### config.mk
export PLATFORM = asap7
export DESIGN_NAME = bypass_scoreboard
export DESIGN_NICKNAME = d
export VERILOG_FILES = /design/src/rtl/bypass_scoreboard.sv
export SDC_FILE = /design/constraint.sdc
export NUM_CORES = 1
export LEC_CHECK = 0
export BUFFER_PORTS_ARGS = -buffer_cell BUFx2_ASAP7_75t_R
export CORE_ASPECT_RATIO = 0.5
export CORE_MARGIN = 0.5
export CORE_UTILIZATION = 49
export CORNER = BC
export DETAILED_ROUTE_END_ITERATION = 8
export PLACE_DENSITY = 0.82
export SYNTH_ARGS = -nofsm -noshare
export SYNTH_HDL_FRONTEND = slang
export SYNTH_SLANG_ARGS = --single-unit
### constraint.sdc
# times in ps, capacitances in fF
create_clock -name clk -period 250 [get_ports clk]
set_clock_uncertainty 5 [all_clocks]
set_input_delay 12.5 -clock clk [delete_from_list [all_inputs] [get_ports clk]]
set_output_delay 12.5 -clock clk [all_outputs]
set_load 10 [all_outputs]
### src/rtl/bypass_scoreboard.sv
// Operand bypass scoreboard: tracks in-flight results behind EX, forwards the
// youngest matching result to each EX read port and stalls on unarrived loads.
module bypass_scoreboard #(
  parameter int WIDTH      = 32,
  parameter int NREAD      = 2,
  parameter int DEPTH      = 2,
  parameter int LOAD_STAGE = 1
) (
  input  logic                   clk,
  input  logic                   rst_n,
  input  logic                   ex_valid,
  input  logic                   ex_we,
  input  logic                   ex_is_load,
  input  logic [4:0]             ex_rd,
  input  logic [WIDTH-1:0]       ex_result,
  input  logic [WIDTH-1:0]       ld_data,
  input  logic                   flush,
  input  logic [NREAD*5-1:0]     ex_rs,
  input  logic [NREAD*WIDTH-1:0] rf_data,
  output logic [NREAD*WIDTH-1:0] opnd,
  output logic [NREAD*3-1:0]     fwd_sel,
  output logic                   stall,
  output logic                   wb_valid,
  output logic [4:0]             wb_rd,
  output logic [WIDTH-1:0]       wb_data,
  output logic [15:0]            stall_cnt
);

  // Index i holds stage i+1 (index 0 = MEM, index DEPTH-1 = WB).
  logic [DEPTH-1:0] valid_r;
  logic [DEPTH-1:0] we_r;
  logic [DEPTH-1:0] load_r;
  logic [4:0]       rd_r   [DEPTH];
  logic [WIDTH-1:0] data_r [DEPTH];
  logic [15:0]      stall_cnt_r;

  logic [DEPTH-1:0] ready_s;
  logic [NREAD-1:0] port_stall_s;
  logic             stall_s;
  logic             accept_s;
  logic [4:0]       rs_s;
  logic             hit_s;
  logic             sel_ready_s;
  logic [2:0]       sel_stage_s;
  logic [WIDTH-1:0] sel_data_s;

  function automatic logic stage_match(input logic v, input logic we,
                                       input logic [4:0] rd, input logic [4:0] rs);
    return v && we && (rd == rs) && (rs != 5'd0);
  endfunction

  // A load entry only carries valid data once it has moved past the load stage.
  always_comb begin
    ready_s = '0;
    for (int i = 0; i < DEPTH; i++) begin
      if (load_r[i] && ((i + 1) <= LOAD_STAGE)) begin
        ready_s[i] = 1'b0;
      end else begin
        ready_s[i] = 1'b1;
      end
    end
  end

  // Per-port selection: scanning oldest to youngest lets the youngest match win.
  always_comb begin
    opnd         = rf_data;
    fwd_sel      = '0;
    port_stall_s = '0;
    rs_s         = 5'd0;
    hit_s        = 1'b0;
    sel_ready_s  = 1'b0;
    sel_stage_s  = 3'd0;
    sel_data_s   = '0;
    for (int p = 0; p < NREAD; p++) begin
      rs_s        = ex_rs[p*5 +: 5];
      hit_s       = 1'b0;
      sel_ready_s = 1'b0;
      sel_stage_s = 3'd0;
      sel_data_s  = '0;
      for (int i = DEPTH - 1; i >= 0; i--) begin
        if (stage_match(valid_r[i], we_r[i], rd_r[i], rs_s)) begin
          hit_s       = 1'b1;
          sel_ready_s = ready_s[i];
          sel_stage_s = 3'(i + 1);
          sel_data_s  = data_r[i];
        end else begin
          hit_s       = hit_s;
        end
      end
      if (hit_s && sel_ready_s) begin
        opnd[p*WIDTH +: WIDTH] = sel_data_s;
        fwd_sel[p*3 +: 3]      = sel_stage_s;
      end else if (hit_s) begin
        port_stall_s[p] = 1'b1;
      end else begin
        port_stall_s[p] = 1'b0;
      end
    end
  end

  assign stall_s  = ex_valid & (|port_stall_s);
  assign accept_s = ex_valid & ~stall_s & ~flush;
  assign stall    = stall_s;

  // Pipeline advance: EX enters stage 1 (or a bubble), older stages shift down.
  always_ff @(posedge clk or negedge rst_n) begin
    if (!rst_n) begin
      valid_r <= '0;
      we_r    <= '0;
      load_r  <= '0;
      for (int i = 0; i < DEPTH; i++) begin
        rd_r[i]   <= 5'd0;
        data_r[i] <= '0;
      end
    end else begin
      valid_r[0] <= accept_s;
      we_r[0]    <= ex_we;
      load_r[0]  <= ex_is_load;
      rd_r[0]    <= ex_rd;
      data_r[0]  <= ex_result;
      for (int i = 1; i < DEPTH; i++) begin
        valid_r[i] <= valid_r[i-1];
        we_r[i]    <= we_r[i-1];
        load_r[i]  <= load_r[i-1];
        rd_r[i]    <= rd_r[i-1];
        // Load data replaces the address as the entry leaves the load stage.
        if ((i == LOAD_STAGE) && valid_r[i-1] && load_r[i-1]) begin
          data_r[i] <= ld_data;
        end else begin
          data_r[i] <= data_r[i-1];
        end
      end
    end
  end

  // Saturating count of stalled cycles.
  always_ff @(posedge clk or negedge rst_n) begin
    if (!rst_n) begin
      stall_cnt_r <= 16'd0;
    end else if (stall_s && (stall_cnt_r != 16'hFFFF)) begin
      stall_cnt_r <= stall_cnt_r + 16'd1;
    end else begin
      stall_cnt_r <= stall_cnt_r;
    end
  end

  assign stall_cnt = stall_cnt_r;
  assign wb_valid  = valid_r[DEPTH-1] & we_r[DEPTH-1];
  assign wb_rd     = rd_r[DEPTH-1];
  assign wb_data   = data_r[DEPTH-1];

endmodule
* After elaboration in Yosys (flattened, before gate mapping)
Cells that the tools add are included. W data, S select, Z words.
Word-level totals: flip-flop bits (word level) 95, latch bits 0, bits in writable memories 0, bits in read-only memories 0, input bits 149, output and inout bits 125, logic and storage cells 61, memories 0
Cells by class: $add $sub $neg 1, $mul 0, div/mod/pow operators 0, magnitude comparators 0, equality and inequality tests 5, shift-type cells 0, muxes and demuxes 24, bitwise gates (word level) 6, reduce and logical (&&, ||, !) cells 17
Operator list (number):
- $mux W32 | 7
- $eq A5 B5 Y1 | 4
- $add A16 B1 Y16 const B | 1
- $ne A16 B16 Y1 const B | 1
- $logic_and A1 B1 Y1 | 14
- $mux W1 | 11
- $reduce_bool A5 Y1 | 2
- $mux W3 | 3
- $mux W2 | 3
- $and A1 B1 Y1 | 4
- $not A1 Y1 | 2
- $reduce_or A2 Y1 | 1

* Logic depth before layout (Yosys ltp)
Gate-level depths: netlist of the first run.
word-level depth 12, mapped depth 8

* Worst setup path before layout of the first run
OpenSTA, ideal clock, no wires.
kind register -> output, from register rd_r[7] (netlist name), to output port opnd[21], arrival time 236.9 ps, path slack -4.4 ps, cell stages (with the launch flop) 7, path buffers 1, cells stage by stage DFFASRHQNx1 -> XOR2x2 -> AND5x2 -> AOI211x1 -> BUFx2 -> AO22x1 -> AO21x1
On the way: cells in the longest elaborated chain, start to end 6, elaborated cells on any way between the ends 8, those cells by class 1 x eq/ne; 4 x mux; 3 x reduce/logical
RTL lines:
- start: declaration | line 33 | logic [4:0] rd_r [DEPTH];
- start signal: indexed assignment | line 125 | rd_r[i] <= rd_r[i-1];
- $eq A5 B5 Y1 * | line 49 | return v && we && (rd == rs) && (rs != 5'd0);
- $logic_and A1 B1 Y1 * (2 in a row) | line 49
- $mux W1 | line 81 | if (stage_match(valid_r[i], we_r[i], rd_r[i], rs_s)) begin
- $logic_and A1 B1 Y1 | line 90 | if (hit_s && sel_ready_s) begin
- $mux W32 * | line 90
- end: declaration | line 20 | output logic [NREAD*WIDTH-1:0] opnd,
Every way passes the cells marked *; elsewhere a longest branch is shown, timed or not.

* Worst setup path in the final report of the first run
from register rd_r[8] (netlist name), to output port opnd[57]
The elaborated chain is that of the path after synthesis.

==> results of run 1 <==
==> timing repair <==
action | in CTS | in global routing
hold buffers | 194 | 70
gates cloned | 11 | 1
pin swaps | 30 | 26
setup buffers | 11 | 6
resized for setup | 211 | 40
setup endpoints to repair | 68 | 72
endpoints found under the hold margin | 111 | 35
==> Yosys cell counts (all sizes together) <==
cell type and n:
OR5 6, AOI211 1, NAND2 36, AOI21 5, XOR2 12, NOR2 9
TIELO 1, BUF 68, AND3 10, AO21 47, XNOR2 17, OAI22 32
AO22 16, OR3 3, OR2 4, TIEHI 1, AND5 6, NOR3 1
AND4 4, AOI22 18, DFFASRHQN 95, OR4 7, NAND3 3, AND2 5
OAI21 1, OA21 50, AO211 1, INV 81
==> logic make-up (layout without fill, tap and decap cells) <==
kind of cell / count (synthesis) / after routing / synth area share
AO/OA/AOI/OAI: 171 / 171 / 0.2515
other: 2 / 97 / 0.001116
AND/OR/NAND/NOR: 94 / 97 / 0.1196
flip-flops: 95 / 95 / 0.4595
buffers and inverters: 149 / 681 / 0.1088
XOR/XNOR: 29 / 29 / 0.05935
==> through the flow <==
stage | worst slack, ps | TNS, ps | hold WS (ps) | power, mW
6_report | -54.50 | -3353 | 0.7641 | 1.420
5_1_grt | -59.22 | -3728 | -0.1063 | 1.448
4_1_cts | -47.59 | -2794 | -22.02 | 1.373
3_5_place_dp | -6.656 | -82.05 | 8.606 | 0.9510
3_3_place_gp | -3.483 | -37.48 | 8.608 | 0.9466
2_1_floorplan | -0.6404 | -5.123 | -9.404 | 0.8372
==> metal layers <==
metal | global-route usage | vias to the layer above
M3 | 0.3356 | 847
M1 | - | 2943
M5 | 0.06195 | 2
M4 | 0.03851 | 264
M7 | 0 | -
M2 | 0.3110 | 4296
M6 | 0 | 2
==> cell type report <==
cell class | instances | area (sq um) | area share
tie | 97 | 4.243 | 0.03187
clock inverter | 4 | 0.3645 | 0.002738
tap | 64 | 1.866 | 0.01402
sequential | 95 | 36.01 | 0.2705
inverter | 81 | 3.543 | 0.02662
multi-input combinational | 297 | 34.64 | 0.2602
clock buffer | 12 | 1.239 | 0.009310
timing repair buffer | 584 | 51.21 | 0.3847
==> worst min-delay path by stage <==
stage                  startpoint                    to  slack, ps  cells past startpoint
floorplan                   rst_n  data_r[32]$_DFF_PN0_         -9                      0
global placement    ex_result[16]  data_r[48]$_DFF_PN0_          9                      1
detailed placement   ex_result[5]  data_r[37]$_DFF_PN0_          9                      1
CTS                 ex_result[23]  data_r[55]$_DFF_PN0_        -22                      3
global route        ex_result[30]  data_r[62]$_DFF_PN0_       -0.1                      5
finish              ex_result[30]  data_r[62]$_DFF_PN0_        0.8                      5
==> sequential cells by signal (all words and copies together), names as in the netlist <==
register / cells
data_r: 32
load_r: 1
rd_r: 5
stall_cnt: 16
valid_r: 2
wb_data: 32
wb_rd: 5
we_r: 2
==> worst max-delay path: stages (launching register included) <==
cell and delay, ps:
DFFASRHQNx1 46, BUFx3 17, XOR2x2 24, AND5x2 34
AO211x2 32, AND2x4 23, BUFx12f 17, AO21x1 17
BUFx6f 17
==> power groups by stage <==
stage	clock network, mW	logic, mW	registers, mW
3_5_place_dp	0	0.409	0.542
5_1_grt	0.340	0.577	0.532
3_3_place_gp	0	0.406	0.541
2_1_floorplan	0	0.300	0.537
6_report	0.327	0.564	0.530
4_1_cts	0.326	0.519	0.528
==> metrics.txt, run 1 <==
status=finished, violations left; failing checks=setup timing; vias in the first global route=7726; fin crit share=1.218; fillers=555; setup ws final=-54.50 ps; clock tree from TritonCTS=built; PD cells=10670 mW/mm^2; # IOs=274; final wirelength=2665 um; Worst R2R Start=rd_r[5]$_DFF_PN0_; RSZ-0062 raised after global routing=yes; maximum vdd drop=4.224 mV; Switching Share=0.3836; drt wl/cell=2.160 um; crit path capture=opnd[57]; clock buffer depth=2; CP Max Fanout=16; Register-to-Register Path Depth=9; setup violators final=78; M3 WL=1392 um; later-pin clock latency in the skew report=50 ps; P_sw=0.5449 mW; Placer Congestion=0.5858; post-synthesis cell type count=30; Worst Setup Start Kind=flop; Clock power frac=0.230; HPWL Detailed=1507 um; Reg power frac=0.373; fraction of layout cells with a size suffix above 1=0.5966; maxcap violations=0; Final min period=304.5 ps; Min-Delay Path Class=in2reg; most frequent cells in the layout=BUFx2 (468), DFFASRHQNx1 (95), TIEHIx1 (95); Slew Viols, Final=0; Synth top area share=0.4595; router iterations before antenna repair=4; drt initial violations=172; post-synthesis instance total=540; Die H=9.942 um; worst endpoint required time=233 ps; Finished Cell Area=133.1 sq um; global-route wire length before repair=3630 um; Total Nets Final=1314; Comb power frac=0.397; Ys Warns=1; P_leak=80.22 nW; Final Hold Fails=0; Synth area leader=DFFASRHQNx1; Util after Layout=0.8646; uppermost layer routed=M7; DRT antenna net count=0; DRC Markers=0; M4 WL=339 um; Post-Syn Area=78.37 sq um; CTS Buf Count=9; PortBufs=271; non-filler cells in the finished layout=1234; Root Buffer=BUFx4; Mean Syn Cell Area=0.1451 sq um; diodes inserted=0; most common cell after layout, fill and taps aside=BUFx2; core footprint=154.0 sq um; FMAX=3.284 GHz; Synth Register Bits=95; critical path class=reg2out; dpl cell area=102.1 sq um; vias per cell=6.770; Via Count=8354; worst rel slew slack=0.7454; CP endpoint kind=primary output; Worst-path clk slew=23 ps; Setup crit start=rd_r[8]$_DFF_PN0_; ranking of synthesized cells by area=DFFASRHQNx1 (46%), OA21x2 (6.5%), BUFx2 (6.1%); CTS Sinks=95; CP arrival=287 ps; Initial Utilization=0.5090; Placed Cells=927; row cnt=32; total track usage=0.1531; pin count of the biggest net entering global routing=35; worst-margin pin slew=81.48 ps; die area=187.7 sq um; Pint=0.8754 mW; r2r endpoint=stall_cnt[4]$_DFFE_PN0P_; Die X=18.88 um; area delta synth->final=69.86%; R2R Setup Slk=-9 ps; GR Overflow Total=0; H-tree depth=3; wl on M2=738 um; Seq/Total Area, Yosys=0.4595
(Power assumes the default switching activity.)
==> run 2, diff against run 1 <==
==> config.mk (replaced) <==
export PLATFORM = asap7
export DESIGN_NAME = bypass_scoreboard
export DESIGN_NICKNAME = d
export VERILOG_FILES = /design/src/rtl/bypass_scoreboard.sv
export SDC_FILE = /design/constraint.sdc
export NUM_CORES = 1
export LEC_CHECK = 0
export CORE_ASPECT_RATIO = 0.5
export CORE_MARGIN = 0.5
export CORE_UTILIZATION = 49
export CORNER = BC
export DETAILED_ROUTE_END_ITERATION = 8
export DONT_BUFFER_PORTS = 1
export HOLD_SLACK_MARGIN = 2.0
export PLACE_DENSITY = 0.66
export SYNTH_ARGS = -nofsm -noshare
export SYNTH_HDL_FRONTEND = slang
export SYNTH_SLANG_ARGS = --single-unit
==> constraint.sdc (replaced) <==
# times in ps, capacitances in fF
create_clock -name clk -period 310 [get_ports clk]
set_clock_uncertainty 5 [all_clocks]
set_input_delay 15.5 -clock clk [delete_from_list [all_inputs] [get_ports clk]]
set_output_delay 15.5 -clock clk [all_outputs]
set_load 10 [all_outputs]
==> run 2 against run 1 <==
  * The flow finishes with violations (hold timing)
  * Global-route usage fell by 3.8 points
  * Final area down 14%
  * Die area unchanged
  * Power down 25%
  * Core utilization is 13 points lower
  * Routed wire length down 25%
  * Register-to-register slack better by 72 ps
  * Sequential share of layout area increased by 4.6 points
  * Hold slack worse by 18 ps
  * Critical path type unchanged
  * Critical endpoint is now opnd[6]
  * Largest cell class is now registers
  * Highest routed layer is now M5
==> metrics.txt, run 2 (same netlist as run 1, synthesis figures left out) <==
drt initial violations=99; router iterations before antenna repair=3; r2r endpoint=stall_cnt[10]$_DFFE_PN0P_; Root Buffer=BUFx4; Final min period=308.3 ps; Worst Hold Launch=ex_result[15]; H-tree depth=3; pin count of the biggest net entering global routing=96; Via Count=6922; Worst Hold Depth=3; PD cells=9375 mW/mm^2; CP Max Fanout=6; global-route wire length before repair=2767 um; setup violators final=0; R2R Setup Slk=63 ps; worst hold slack=-17.45 ps; die area=187.7 sq um; Total Nets Final=1108; clock tree from TritonCTS=built; drt wl/cell=1.946 um; FMAX=3.243 GHz; maxcap violations=0; P_leak=61.80 nW; Worst Setup Start Kind=flop; failing checks=hold timing; worst endpoint required time=290 ps; Reg power frac=0.400; Final Hold Fails=10; PortBufs=0; CP peak stage delay=52 ps; CP endpoint kind=primary output; Placer Congestion=0.5738; fin crit share=0.9947; RSZ-0062 raised after global routing=yes; most numerous cell on the critical path=BUFx6f; Worst Hold End=data_r[47]$_DFF_PN0_; worst rel slew slack=0.3818; DRC Markers=0; Initial Utilization=0.5090; vias in the first global route=5883; Register-to-Register Path Depth=5; row cnt=32; Worst R2R Start=stall_cnt[0]$_DFFE_PN0P_; fraction of layout cells with a size suffix above 1=0.5171; Die X=18.88 um; DRT antenna net count=0; Critical Path, Cell by Cell=XOR2x2 -> AND5x2 -> AOI211x1 -> BUFx3 -> BUFx6f -> AO22x2 -> AO21x1 -> BUFx6f; final wirelength=1999 um; worst-margin pin slew=197.8 ps; vias per cell=6.740; total track usage=0.1153; diodes inserted=0; most common cell after layout, fill and taps aside=BUFx2; CTS Buf Count=9; later-pin clock latency in the skew report=49 ps; Util after Layout=0.7395; clock buffer depth=2; Comb power frac=0.354; CP max-delay cell=DFFASRHQNx1; Worst-path clk slew=23 ps; Die H=9.942 um; core footprint=154.0 sq um; CP arrival=288 ps; # IOs=274; Clock power frac=0.246; area delta synth->final=45.28%; critical path class=reg2out; Slew Viols, Final=0; most frequent cells in the layout=BUFx2 (313), DFFASRHQNx1 (95), TIEHIx1 (95); P_sw=0.4160 mW; maximum vdd drop=3.406 mV; HPWL Detailed=1264 um; status=finished, violations left; fillers=730; Switching Share=0.3897; Min-Delay Path Class=in2reg; Pint=0.6513 mW; CTS Sinks=95; GR Overflow Total=0
==> run 2: cell types whose count changed in the layout (fill, tap and decap cells not counted), sizes merged <==
cell  delta
BUF    -206
OR2      -2
AND3     -1
INV      +1
NOR2     +1
==> run 2: metrics by stage <==
| stage | setup WS [ps] | TNS (ps) | instance area [sq um] | std cells | power (mW) |
|---|---|---|---|---|---|
| floorplan | 52.65 | 0 | 82.52 | 635 | 0.6750 |
| CTS | -1.171 | -12.34 | 100.1 | 850 | 1.018 |
| global placement | 46.41 | 0 | 87.25 | 688 | 0.7059 |
| detailed placement | 43.94 | 0 | 87.25 | 688 | 0.7073 |
| global route | -8.689 | -103.3 | 113.9 | 1027 | 1.094 |
| finish | 1.652 | 0 | 113.9 | 1027 | 1.067 |
==> run 2: cell type report <==
type / instances / area (sq um) / area share
timing repair buffer: 380 / 32.41 / 0.2847
inverter: 81 / 3.543 / 0.03112
tap: 64 / 1.866 / 0.01639
sequential: 95 / 36.01 / 0.3163
clock buffer: 10 / 1.094 / 0.009604
clock inverter: 5 / 0.4811 / 0.004226
multi-input combinational: 295 / 34.20 / 0.3004
tie: 97 / 4.243 / 0.03726
==> run 2: metal layers <==
layer / wire [um] / GRT usage / vias up
M6: 0 / 0 / 0
M3: 997 / 0.2218 / 626
M7: 0 / 0 / -
M1: - / - / 2527
M2: 642 / 0.2521 / 3576
M5: 123 / 0.04674 / 0
M4: 236 / 0.04824 / 193
==> run 2: worst max path at each step <==
| stage | start | to | slack (ps) | depth (start not counted) |
|---|---|---|---|---|
| 3_3_place_gp | rd_r[7]$_DFF_PN0_ | opnd[23] | 46 | 7 |
| 5_1_grt | rd_r[9]$_DFF_PN0_ | opnd[6] | -9 | 8 |
| 2_1_floorplan | rd_r[7]$_DFF_PN0_ | opnd[21] | 53 | 6 |
| 6_report | rd_r[9]$_DFF_PN0_ | opnd[6] | 2 | 8 |
| 4_1_cts | rd_r[5]$_DFF_PN0_ | opnd[2] | -1 | 8 |
| 3_5_place_dp | rd_r[7]$_DFF_PN0_ | opnd[21] | 44 | 7 |
==> run 2: critical path, delay by kind of cell, from the launching register on <==
family | cells | cell delay, ps
buffers and inverters | 3 | 60
flip-flops | 1 | 52
AO/OA/AOI/OAI | 3 | 61
AND/OR/NAND/NOR | 1 | 32
XOR/XNOR | 1 | 29
==> run 2: what timing repair did <==
action / 4_1_cts / 5_1_grt
hold buffers: 143 / 172
cloned: 2 / 2
hold endpoints to repair: 175 / 75
setup buffers: 2 / 3
pin swaps: 2 / 5
setup endpoints to repair: 47 / 55
==> run 2: power groups by stage <==
stage | combinational (mW) | sequential, mW | clock, mW
6_report | 0.378 | 0.426 | 0.263
5_1_grt | 0.389 | 0.428 | 0.278
4_1_cts | 0.326 | 0.426 | 0.266
3_5_place_dp | 0.271 | 0.436 | 0
3_3_place_gp | 0.270 | 0.436 | 0
2_1_floorplan | 0.242 | 0.433 | 0
==> run 3, diff against run 2 <==
--- a/config.mk
+++ b/config.mk
@@ -13,6 +13,7 @@
 export DONT_BUFFER_PORTS = 1
 export HOLD_SLACK_MARGIN = 2.0
 export PLACE_DENSITY = 0.66
+export RECOVER_POWER = 50
 export SYNTH_ARGS = -nofsm -noshare
 export SYNTH_HDL_FRONTEND = slang
 export SYNTH_SLANG_ARGS = --single-unit
==> run 3 against run 2 <==
  * The flow finishes with violations (hold timing, slew limit)
  * Routed wire length unchanged
  * Combinational power about the same
  * Clock power about the same
  * Register-to-register slack about the same
  * Core utilization down 0.066 points
  * Clock-buffer cell count unchanged
  * First-iteration DRC count down 5.1%
  * Fmax about the same
  * Power about the same
  * Worst setup slack better by 0.070 ps
  * Sequential power about the same
  * Via count unchanged
  * Critical endpoint unchanged
  * Highest routed layer unchanged
==> metrics.txt, run 3 (same netlist as run 1, synthesis figures left out) <==
status=finished, violations left; failing checks=hold timing, slew limit; core footprint=154.0 sq um; vias in the first global route=5883; Worst-path clk slew=23 ps; global-route wire length before repair=2767 um; FMAX=3.244 GHz; most frequent cells in the layout=BUFx2 (314), DFFASRHQNx1 (95), TIEHIx1 (95); # IOs=274; Via Count=6922; RSZ-0062 raised after global routing=yes; worst-margin pin slew=360.0 ps; CTS Sinks=95; Placed Cells=688; Finished Cell Area=113.8 sq um; diodes inserted=0; Slew Viols, Final=54; R2R Setup Slk=63 ps; P_leak=61.69 nW; H-tree depth=3; Root Buffer=BUFx4; pin count of the biggest net entering global routing=96; row cnt=32; Worst Hold End=data_r[47]$_DFF_PN0_; dpl cell area=87.25 sq um; vias per cell=6.740; Final Hold Fails=10; most common cell after layout, fill and taps aside=BUFx2; HPWL Detailed=1264 um; CP max-delay cell=DFFASRHQNx1; CP Max Fanout=6; r2r endpoint=stall_cnt[10]$_DFFE_PN0P_; clock buffer depth=2; die area=187.7 sq um; Register-to-Register Path Depth=5; total track usage=0.1153; PD cells=9391 mW/mm^2; setup violators final=0; non-filler cells in the finished layout=1027; worst hold slack=-17.45 ps; PortBufs=0; maxcap violations=0; Setup TNS Final=0 ps; clock tree from TritonCTS=built; CP arrival=288 ps; CP peak stage delay=52 ps; fin crit share=0.9944; GR Overflow Total=0; fillers=732; CP endpoint kind=primary output; critical path class=reg2out; DRC Markers=0; drt wl/cell=1.946 um; worst endpoint required time=290 ps; Die X=18.88 um; Critical Path, Cell by Cell=XOR2x2 -> AND5x2 -> AOI211x1 -> BUFx3 -> BUFx6f -> AO22x2 -> AO21x1 -> BUFx6f; worst rel slew slack=-0.1251; Total Power=1.068 mW; most numerous cell on the critical path=BUFx6f; maximum vdd drop=3.410 mV; Final min period=308.3 ps; Top Family by Delay on Critical Path=compound AO/OA/AOI/OAI gates; Worst Setup Start Kind=flop; later-pin clock latency in the skew report=49 ps; Worst R2R Start=stall_cnt[0]$_DFFE_PN0P_; final wirelength=1999 um; router iterations before antenna repair=3; Worst Hold Depth=3; Placer Congestion=0.5738; crit path buf inv count=3; Min-Delay Path Class=in2reg; Initial Utilization=0.5090; drt initial violations=94; fraction of layout cells with a size suffix above 1=0.5171; Total Nets Final=1108; Die H=9.942 um; CTS Buf Count=9; DRT antenna net count=0; area delta synth->final=45.15%; Worst Hold Launch=ex_result[15]
run 3: area by class of cell:
| type | instances | area, sq um | area share |
|---|---|---|---|
| Inverter | 81 | 3.543 | 0.03115 |
| Sequential cell | 95 | 36.01 | 0.3166 |
| Timing Repair Buffer | 380 | 32.31 | 0.2840 |
| Multi-Input combinational cell | 295 | 34.20 | 0.3007 |
| Clock inverter | 5 | 0.4811 | 0.004230 |
| Tie cell | 97 | 4.243 | 0.03730 |
| Clock buffer | 10 | 1.094 | 0.009613 |
| Tap cell | 64 | 1.866 | 0.01641 |
run 3: worst max-delay path by stage:
| stage | startpoint | endpoint | slack, ps | cells past startpoint |
|---|---|---|---|---|
| 3_3_place_gp | rd_r[7]$_DFF_PN0_ | opnd[23] | 46 | 7 |
| 5_1_grt | rd_r[9]$_DFF_PN0_ | opnd[6] | -9 | 8 |
| 3_5_place_dp | rd_r[7]$_DFF_PN0_ | opnd[21] | 44 | 7 |
| 6_report | rd_r[9]$_DFF_PN0_ | opnd[6] | 2 | 8 |
| 2_1_floorplan | rd_r[7]$_DFF_PN0_ | opnd[21] | 53 | 6 |
| 4_1_cts | rd_r[5]$_DFF_PN0_ | opnd[2] | -1 | 8 |
run 3: tightest hold or removal path, cell delays in order:
cell and delay (ps):
BUFx2 10, BUFx2 12, BUFx2 12
run 3: timing repair:
item                       CTS  global route
hold endpoints to repair   175            75
hold buffers               143           172
pin swaps                    2             5
cloned                       2             2
setup endpoints to repair   47            55
setup buffers                2             3
run 3: where the power goes:
group	internal [mW]	switching [mW]	total (mW)	leakage (nW)
registers	0.396	0.0320	0.428	11.4
logic	0.159	0.218	0.378	49.1
clock network	0.0968	0.166	0.263	1.21
run 3: per-stage QoR:
step	utilization	setup WS [ps]
4_1_cts	0.6501	-1.171
3_5_place_dp	0.5667	43.94
6_report	0.7388	1.722
3_3_place_gp	0.5667	46.41
2_1_floorplan	-	52.65
5_1_grt	0.7388	-8.689
run 3: routing by layer:
layer  GRT usage  up-vias  wire, um
M1             -     2527         -
M2        0.2521     3582       646
M3        0.2218      620       996
M4       0.04824      193       232
M5       0.04674        0       122
M6             0        0         0
M7             0        -         0
